===== src/rtl/sram_bus_ctrl.sv =====
// Bus responder that arbitrates the core's fetch and load/store ports onto one shared async SRAM.
// Define FETCH_BUF_EN to add a one-entry fetch buffer that lets a repeated fetch skip the SRAM.
module sram_bus_ctrl #(
    parameter int ADDR_W  = 20,
    parameter int RD_WAIT = 1,
    parameter int WR_WAIT = 2
) (
    input  logic              clk,
    input  logic              rst,
    input  logic [31:0]       rom_addr_i,
    input  logic              rom_ce_n_i,
    output logic [31:0]       rom_data_o,
    input  logic [31:0]       ram_addr_i,
    input  logic [31:0]       ram_data_i,
    input  logic              ram_we_n_i,
    input  logic [3:0]        ram_be_n_i,
    input  logic              ram_ce_n_i,
    input  logic              ram_oe_n_i,
    output logic [31:0]       ram_data_o,
    output logic              stall_from_bus,
    output logic [ADDR_W-1:0] sram_addr_o,
    input  logic [31:0]       sram_data_i,
    output logic [31:0]       sram_data_o,
    output logic              sram_data_oe,
    output logic              sram_ce_n_o,
    output logic              sram_oe_n_o,
    output logic              sram_we_n_o,
    output logic [3:0]        sram_be_n_o
);

    localparam int CNT_MAX = (RD_WAIT > WR_WAIT) ? RD_WAIT : WR_WAIT;
    localparam int CNT_W   = $clog2(CNT_MAX + 2);

    typedef enum logic [2:0] {
        IDLE,
        DRD,
        IRD,
        WSETUP,
        WPULSE,
        WHOLD,
        REL
    } state_t;

    state_t             state_q, state_d;
    logic [CNT_W-1:0]   cnt_q, cnt_d;
    logic               dDone_q, dDone_d;
    logic               iDone_q, iDone_d;
    logic [ADDR_W-1:0]  addr_q, addr_d;
    logic [31:0]        wrData_q, wrData_d;
    logic [3:0]         beN_q, beN_d;
    logic [31:0]        romData_q, romData_d;
    logic [31:0]        ramData_q, ramData_d;

    logic               dReq, iReq, dWrite, dPend, iPend, iHit, lastCycle;
    logic [ADDR_W-1:0]  romWord, ramWord;

    // Byte-offset and upper address bits never reach the word-addressed SRAM; a load is any non-write data request.
    logic               unusedBits;
    assign unusedBits = ^{ram_oe_n_i, rom_addr_i[1:0], rom_addr_i[31:ADDR_W+2],
                          ram_addr_i[1:0], ram_addr_i[31:ADDR_W+2]};

    assign romWord   = rom_addr_i[ADDR_W+1:2];
    assign ramWord   = ram_addr_i[ADDR_W+1:2];
    assign dReq      = !ram_ce_n_i;
    assign iReq      = !rom_ce_n_i;
    assign dWrite    = !ram_we_n_i;
    assign dPend     = dReq && !dDone_q;
    assign iPend     = iReq && !iDone_q;
    assign lastCycle = (cnt_q == '0);

`ifdef FETCH_BUF_EN
    logic [ADDR_W-1:0]  bufTag_q, bufTag_d;
    logic               bufValid_q, bufValid_d;

    assign iHit = bufValid_q && (bufTag_q == romWord);
`else
    assign iHit = 1'b0;
`endif

    // REL is the one cycle the core is released; reset also drops the hold immediately.
    assign stall_from_bus = rst && (state_q != REL) && (dPend || iPend);

    always_ff @(posedge clk or negedge rst) begin
        if (!rst) begin
            state_q    <= IDLE;
            cnt_q      <= '0;
            dDone_q    <= 1'b0;
            iDone_q    <= 1'b0;
            addr_q     <= '0;
            wrData_q   <= '0;
            beN_q      <= 4'hF;
            romData_q  <= '0;
            ramData_q  <= '0;
`ifdef FETCH_BUF_EN
            bufTag_q   <= '0;
            bufValid_q <= 1'b0;
`endif
        end else begin
            state_q    <= state_d;
            cnt_q      <= cnt_d;
            dDone_q    <= dDone_d;
            iDone_q    <= iDone_d;
            addr_q     <= addr_d;
            wrData_q   <= wrData_d;
            beN_q      <= beN_d;
            romData_q  <= romData_d;
            ramData_q  <= ramData_d;
`ifdef FETCH_BUF_EN
            bufTag_q   <= bufTag_d;
            bufValid_q <= bufValid_d;
`endif
        end
    end

    always_comb begin
        state_d   = state_q;
        dDone_d   = dDone_q;
        iDone_d   = iDone_q;
        addr_d    = addr_q;
        wrData_d  = wrData_q;
        beN_d     = beN_q;
        romData_d = romData_q;
        ramData_d = ramData_q;
`ifdef FETCH_BUF_EN
        bufTag_d   = bufTag_q;
        bufValid_d = bufValid_q;
`endif
        case (state_q)
            IDLE: begin
                // A buffered fetch completes here even when a data access goes first.
                if (iPend && iHit) begin
                    iDone_d = 1'b1;
                end
                if (dPend && dWrite) begin
                    state_d  = WSETUP;
                    addr_d   = ramWord;
                    wrData_d = ram_data_i;
                    beN_d    = ram_be_n_i;
                end else if (dPend) begin
                    state_d = DRD;
                    addr_d  = ramWord;
                end else if (iPend && !iHit) begin
                    state_d = IRD;
                    addr_d  = romWord;
                end else if (dReq || iReq) begin
                    state_d = REL;
                end
            end
            DRD: begin
                if (lastCycle) begin
                    ramData_d = sram_data_i;
                    dDone_d   = 1'b1;
                    if (iPend) begin
                        state_d = IRD;
                        addr_d  = romWord;
                    end else begin
                        state_d = REL;
                    end
                end
            end
            IRD: begin
                if (lastCycle) begin
                    romData_d = sram_data_i;
                    iDone_d   = 1'b1;
                    state_d   = REL;
`ifdef FETCH_BUF_EN
                    bufTag_d   = addr_q;
                    bufValid_d = 1'b1;
`endif
                end
            end
            WSETUP: begin
                state_d = WPULSE;
            end
            WPULSE: begin
                if (lastCycle) begin
                    state_d = WHOLD;
                end
            end
            WHOLD: begin
                dDone_d = 1'b1;
`ifdef FETCH_BUF_EN
                if (addr_q == bufTag_q) begin
                    bufValid_d = 1'b0;
                end
`endif
                if (iPend) begin
                    state_d = IRD;
                    addr_d  = romWord;
                end else begin
                    state_d = REL;
                end
            end
            REL: begin
                dDone_d = 1'b0;
                iDone_d = 1'b0;
                state_d = IDLE;
            end
            default: begin
                state_d = IDLE;
            end
        endcase
    end

    // The wait counter reloads with the remaining length on each state entry and saturates at zero.
    always_comb begin
        cnt_d = cnt_q;
        if (state_d != state_q) begin
            case (state_d)
                DRD, IRD: cnt_d = CNT_W'(RD_WAIT);
                WPULSE:   cnt_d = CNT_W'(WR_WAIT - 1);
                default:  cnt_d = '0;
            endcase
        end else if (!lastCycle) begin
            cnt_d = cnt_q - CNT_W'(1);
        end
    end

    always_comb begin
        sram_ce_n_o  = 1'b1;
        sram_oe_n_o  = 1'b1;
        sram_we_n_o  = 1'b1;
        sram_be_n_o  = 4'hF;
        sram_data_oe = 1'b0;
        case (state_q)
            DRD, IRD: begin
                sram_ce_n_o = 1'b0;
                sram_oe_n_o = 1'b0;
                sram_be_n_o = 4'h0;
            end
            WSETUP, WHOLD: begin
                sram_ce_n_o  = 1'b0;
                sram_be_n_o  = beN_q;
                sram_data_oe = 1'b1;
            end
            WPULSE: begin
                sram_ce_n_o  = 1'b0;
                sram_we_n_o  = 1'b0;
                sram_be_n_o  = beN_q;
                sram_data_oe = 1'b1;
            end
            default: begin
                sram_ce_n_o = 1'b1;
            end
        endcase
    end

    assign sram_addr_o = addr_q;
    assign sram_data_o = wrData_q;
    assign rom_data_o  = romData_q;
    assign ram_data_o  = ramData_q;

endmodule


===== config.mk =====
export PLATFORM = asap7
export DESIGN_NAME = sram_bus_ctrl
export DESIGN_NICKNAME = d
export VERILOG_FILES = /design/src/rtl/sram_bus_ctrl.sv
export SDC_FILE = /design/constraint.sdc
export NUM_CORES = 1
export LEC_CHECK = 0
export BUFFER_PORTS_ARGS = -buffer_cell BUFx2_ASAP7_75t_R
export CORE_MARGIN = 1
export CORE_UTILIZATION = 50
export CORNER = BC
export CTS_BUF_LIST = BUFx8_ASAP7_75t_R
export DETAILED_ROUTE_END_ITERATION = 16
export GPL_ROUTABILITY_DRIVEN = 0
export PLACE_DENSITY = 0.77
export RECOVER_POWER = 50
export SYNTH_ARGS = -nofsm -noshare
export SYNTH_HDL_FRONTEND = slang
export SYNTH_SLANG_ARGS = --single-unit

===== constraint.sdc =====
# times in ps, capacitances in fF
create_clock -name clk -period 270 [get_ports clk]
set_input_delay 54 -clock clk [delete_from_list [all_inputs] [get_ports clk]]
set_output_delay 54 -clock clk [all_outputs]
set_load 5 [all_outputs]

Yosys cells after proc, flatten, opt, wreduce, memory -nomap -nowiden --
Index checks and enable logic that the tools add are counted.
Storage, ports and cells: register bits after elaboration 127, logic and storage cells 76
Operators by class: equality and inequality tests 14, add/subtract/negate cells 1, multiplexer cells 25, reduce and logical (&&, ||, !) cells 27
Operators by type and width (number):
- two-way mux 20 bit | 4
- case mux 20 bit (3 select lines) | 1
- two-way mux 3 bit | 8
- case mux 3 bit (6 select lines) | 1
- == test 3 bit (second input constant) | 4
- AND reduction 2 bit | 6
- == test 3 x 2 -> 1 bit (second input constant) | 3
- case mux 4 bit (2 select lines) | 1
- == test 3 x 1 -> 1 bit (second input constant) | 2
- two-way mux 1 bit | 6
- nonzero test 3 bit | 2
- OR reduction 3 bit | 2
- logical AND 1 bit | 5
- logical NOT 1 bit | 5
- OR reduction 5 bit | 1
- two-way mux 2 bit | 2
- != test 2 bit (second input constant) | 2
- logical NOT 3 bit | 1
- != test 3 bit | 1
- != test 3 bit (second input constant) | 1
- case mux 1 bit (3 select lines) | 1
- logical NOT 2 bit | 1
- logical OR 1 bit | 2
- != test 2 x 1 -> 1 bit (second input constant) | 1
- other kinds (4) | 4

Depth between registers and ports, before layout --
depth after elaboration 11, depth in mapped cells 9, depth with buffers taken out 6

Worst setup path before layout --
No wires, ideal clock.
path type flip-flop to output port, from register state_q[0], to output sram_ce_n_o, path buffers 3, stages on the path, launching flop included 8, required time 216.0 ps, path slack 50.1 ps, data arrival time 165.9 ps, cells stage by stage DFFASRHQNx1 -> BUFx6f -> INVx2 -> BUFx3 -> AND3x1 -> AO21x1 -> BUFx2 -> NOR2x1
Between the ends: cells in the longest elaborated chain, start to end 3, elaborated cells on any way between the ends 7, classes of those cells eq/ne (5); mux (1); reduce/logical (1)
Ends and longest elaborated chain:
- start: declaration | RTL line 44 | state_t state_q, state_d;
- start signal: assignment | RTL line 99 | state_q <= state_d;
- == test 3 bit, or another cell as far along | RTL line 225 | case (state_q)
- OR reduction 5 bit (no line) *
- two-way mux 1 bit * | RTL line 225
- end: declaration | RTL line 25 | output logic sram_ce_n_o,
Every way passes the cells marked *; elsewhere a longest branch is shown, timed or not.

Worst setup path after layout --
Ends and elaborated chain as after synthesis.

==> results.py <==
metrics = {
    "timing": {
        "final_setup_violation_count": 0,
        "post-route-min-period_ps": 261.8,
        "tightestPinTransition_ps": 250.8,
        "clock-skew-final_ps": 3.805,
        "rsz0062_at_grt": "no",
        "period_share_pct": 96.97,
        "tns_ps": 0,
        "finalMaxSlewViolations": 0,
        "final_hold_viol_count": 0,
        "maxClockFrequency_mhz": 3820,
        "slew-limit-headroom_pct": 21.62,
    },
    "floorplan": {
        "fp.dieW_microns": 15.29,
        "core.rowCount": 48,
        "initial_core_util_pct": 51.54,
        "die_height_microns": 15.29,
        "io_pins": 263,
        "core-area_sq_um": 171.5,
        "area_of_the_die_sq_um": 233.9,
    },
    "pwr": {
        "power.ir.vdd_worst_v": 0.01113,
        "intPower_mw": 2.648,
        "seq_power_share_pct": 31.4,
        "power_frac_comb_pct": 55.0,
        "p_leak_nw": 53.44,
        "power.density_nw_per_um2": 39270,
        "sw_frac_of_total_pct": 42.50,
        "p_total_mw": 4.606,
        "net-switching-power_mw": 1.958,
        "clock_power_share_pct": 13.6,
    },
    "status": {
        "outcome": "finished, final reports clean",
    },
    "routing": {
        "drt.antenna.violating_nets": 0,
        "drt_pre_antenna_iters": 4,
        "drt_iter0_markers": 198,
        "vias": 6710,
        "postRouteWirelength_mm": 1.952,
        "detail_route.vias_per_cell": 6.045,
        "post-route-drc-count": 0,
        "route.detailed.wl_per_inst_microns": 1.759,
    },
    "synth": {
        "synthesis.yosys.warnings": 1,
        "syn_area_sq_um": 88.37,
        "synth.yosys.seq_area_share_pct": 54.48,
        "post_synth_top_area_cell": "DFFASRHQNx1_ASAP7_75t_R",
        "distinct_cells_synth": 30,
        "synth_top_cell_area_share_pct": 54.48,
        "synthesis.instances": 638,
        "synth_seq_cells": 127,
        "post_synth_main_area_contributors": "DFFASRHQNx1_ASAP7_75t_R (54%), AO21x1_ASAP7_75t_R (14%), NOR2x1_ASAP7_75t_R (6.9%), INVx1_ASAP7_75t_R (6.2%), AND2x2_ASAP7_75t_R (3.8%)",
        "syn_area_per_cell_sq_um": 0.1385,
    },
    "final_layout": {
        "nets": 1139,
        "flow.area_growth_from_synthesis_pct": 32.73,
        "number_of_filler_cells_placed_in_the_layout": 987,
        "mostFrequentLayoutCells": "BUFx2_ASAP7_75t_R (242), AO21x1_ASAP7_75t_R (146), DFFASRHQNx1_ASAP7_75t_R (127), TIEHIx1_ASAP7_75t_R (127), INVx1_ASAP7_75t_R (126)",
        "layout_commonest_cell": "BUFx2_ASAP7_75t_R",
        "fraction_of_final_layout_cells_with_drive_strength_greater_than_1_pct": 36.09,
        "antennaDiodeCount": 0,
    },
    "run": {
        "maxCapViolations": 0,
    },
    "cts": {
        "clock_pin_slew_reported_for_the_worst_setup_and_hold_paths_after_clock_tree_synthesis_ps": 13,
        "cts.hold.buffers_added": 0,
        "cts_root_buf": "BUFx8_ASAP7_75t_R",
        "deepest_clock_path_buffer_count": 2,
        "h-tree-depth": 4,
        "clkLatencyLatePin_ps": 48,
        "cts_inserted_buffers": 17,
        "tritoncts": "done",
        "cts_sinks": 127,
    },
    "worst_setup_path": {
        "timing.critical_path.arrival_ps": 208,
        "cp_slowest_stage_delay_ps": 49,
        "worstSetupStartpointType": "flip-flop",
        "worstPathCellList": "INVx2, AND3x1, AO21x1, NOR2x1, BUFx2",
        "slowest_stage": "DFFASRHQNx1_ASAP7_75t_R",
        "critPathMaxFanout": 12,
        "worst_setup_path_end_kind": "output port",
        "worst_ep_required_time_ps": 216,
        "timing.setup.critical_path_class": "reg2out",
    },
    "worst_hold_path": {
        "hp-class": "in2reg",
    },
    "grt": {
        "grt_util_all_layers_pct": 10.40,
        "grt-ovfl-total": 0,
        "grt_pass1_wl_mm": 3.093,
        "first_global_vias": 6481,
        "largest_net_degree_at_the_start_of_global_routing": 71,
    },
    "place": {
        "place.port_buffers": 237,
        "hpwl_mm": 1.473,
    },
}
==> final timing paths <==
path | startpoint | to | slack [ps] | cells past startpoint
worst min-delay path | ram_be_n_i[0] | beN_q[0]$_DFFE_PN1P_ | 18 | 2
max in group asynchronous | rst | beN_q[3]$_DFFE_PN1P_ | 99 | 2
worst max-delay path | state_q[0]$_DFF_PN0_ | sram_ce_n_o | 8 | 5
worst max register to register | state_q[2]$_DFF_PN0_ | sram_data_o[11]$_DFFE_PN0P_ | 24 | 7
min in group asynchronous | rst | ram_data_o[19]$_DFFE_PN0P_ | 64 | 2
worst min register to register | iDone_q$_DFFE_PN0P_ | iDone_q$_DFFE_PN0P_ | 45 | 1
==> state kept, by name (all words and copies together) (netlist names) <==
signal and cells:
state_q 3, sram_data_o 32, beN_q 4, sram_addr_o 20, dDone_q 1, iDone_q 1
ram_data_o 32, cnt_q 2, rom_data_o 32
==> critical path, delay by kind of cell, from the launching register on <==
| kind | cells | cell delay, ps |
|---|---|---|
| buffers and inverters | 2 | 45 |
| AO/OA/AOI/OAI | 1 | 28 |
| AND/OR/NAND/NOR | 2 | 36 |
| flip-flops | 1 | 49 |
==> metrics by stage <==
| step | instances | hold WS [ps] | worst slack [ps] | utilization [%] | instance area (sq um) |
|---|---|---|---|---|---|
| after floorplan | 764 | 28.21 | 50.07 | - | 93.88 |
| after global placement | 1072 | 42.91 | 37.22 | 65.58 | 112.4 |
| after detailed placement | 1072 | 43.50 | 37.00 | 65.58 | 112.4 |
| after CTS | 1109 | 17.05 | 6.316 | 68.45 | 117.4 |
| after global routing | 1110 | 15.73 | 0.9451 | 68.41 | 117.3 |
| final | 1110 | 18.33 | 8.191 | 68.41 | 117.3 |
==> kinds of logic (layout without fill, tap and decap cells) <==
kind of cell,after synthesis,in the layout,synth area share (%)
XOR/XNOR,1,1,0.1815
buffers and inverters,167,417,9.718
other,1,127,0.04950
AO/OA/AOI/OAI,190,190,20.44
flip-flops,127,127,54.48
AND/OR/NAND/NOR,152,152,15.13
==> cell usage after synthesis <==
cell,instances
AND2x2_ASAP7_75t_R,38
OA211x2_ASAP7_75t_R,2
OA221x2_ASAP7_75t_R,1
AOI21x1_ASAP7_75t_R,5
AND3x1_ASAP7_75t_R,26
TIEHIx1_ASAP7_75t_R,1
AO21x1_ASAP7_75t_R,146
OA21x2_ASAP7_75t_R,27
BUFx6f_ASAP7_75t_R,1
OR4x1_ASAP7_75t_R,1
AOI211x1_ASAP7_75t_R,1
AO211x2_ASAP7_75t_R,1
AO221x1_ASAP7_75t_R,1
OR3x1_ASAP7_75t_R,3
XOR2x2_ASAP7_75t_R,1
OAI21x1_ASAP7_75t_R,1
NAND2x1_ASAP7_75t_R,9
AOI221x1_ASAP7_75t_R,1
OR2x2_ASAP7_75t_R,1
AND4x1_ASAP7_75t_R,3
INVx1_ASAP7_75t_R,126
BUFx2_ASAP7_75t_R,35
AND3x2_ASAP7_75t_R,1
BUFx3_ASAP7_75t_R,3
NOR2x1_ASAP7_75t_R,70
OA222x2_ASAP7_75t_R,1
OA33x2_ASAP7_75t_R,1
DFFASRHQNx1_ASAP7_75t_R,127
INVx2_ASAP7_75t_R,2
AOI22x1_ASAP7_75t_R,2
==> power by group through the flow <==
stage | Clock, mW | Sequential [mW] | Combinational (mW)
floorplan | 0 | 1.43 | 1.96
finish | 0.627 | 1.45 | 2.53
global route | 0.656 | 1.46 | 2.64
global placement | 0 | 1.46 | 2.49
CTS | 0.632 | 1.45 | 2.54
detailed placement | 0 | 1.47 | 2.51
==> cell type report <==
| type | instances | area (sq um) | area share, % |
|---|---|---|---|
| Multi-Input combinational cell | 343 | 31.61 | 26.95 |
| Clock buffer | 18 | 3.149 | 2.685 |
| Timing Repair Buffer | 257 | 19.07 | 16.26 |
| Clock inverter | 14 | 1.327 | 1.131 |
| Tie cell | 127 | 5.555 | 4.736 |
| Inverter | 128 | 5.642 | 4.810 |
| Tap cell | 96 | 2.799 | 2.387 |
| Sequential cell | 127 | 48.14 | 41.04 |
==> metal layers <==
| layer | routed length (microns) | vias to the layer above | share of wire, % | track usage (%) |
|---|---|---|---|---|
| M7 | 0 | - | 0 | 0 |
| M6 | 0 | 0 | 0 | 0 |
| M5 | 160 | 2 | 8.2 | 5.178 |
| M4 | 244 | 157 | 13 | 4.378 |
| M3 | 905 | 460 | 46 | 19.75 |
| M2 | 642 | 3489 | 33 | 22.37 |
| M1 | - | 2602 | - | - |
==> repair_timing <==
item                       4_1_cts  5_1_grt
setup buffers                    5        1
hold endpoints to repair         0        0
resized for setup                1        0
pin swaps                        0        1
setup endpoints to repair        7        4
No activity file was read; power rests on OpenSTA's default activity.
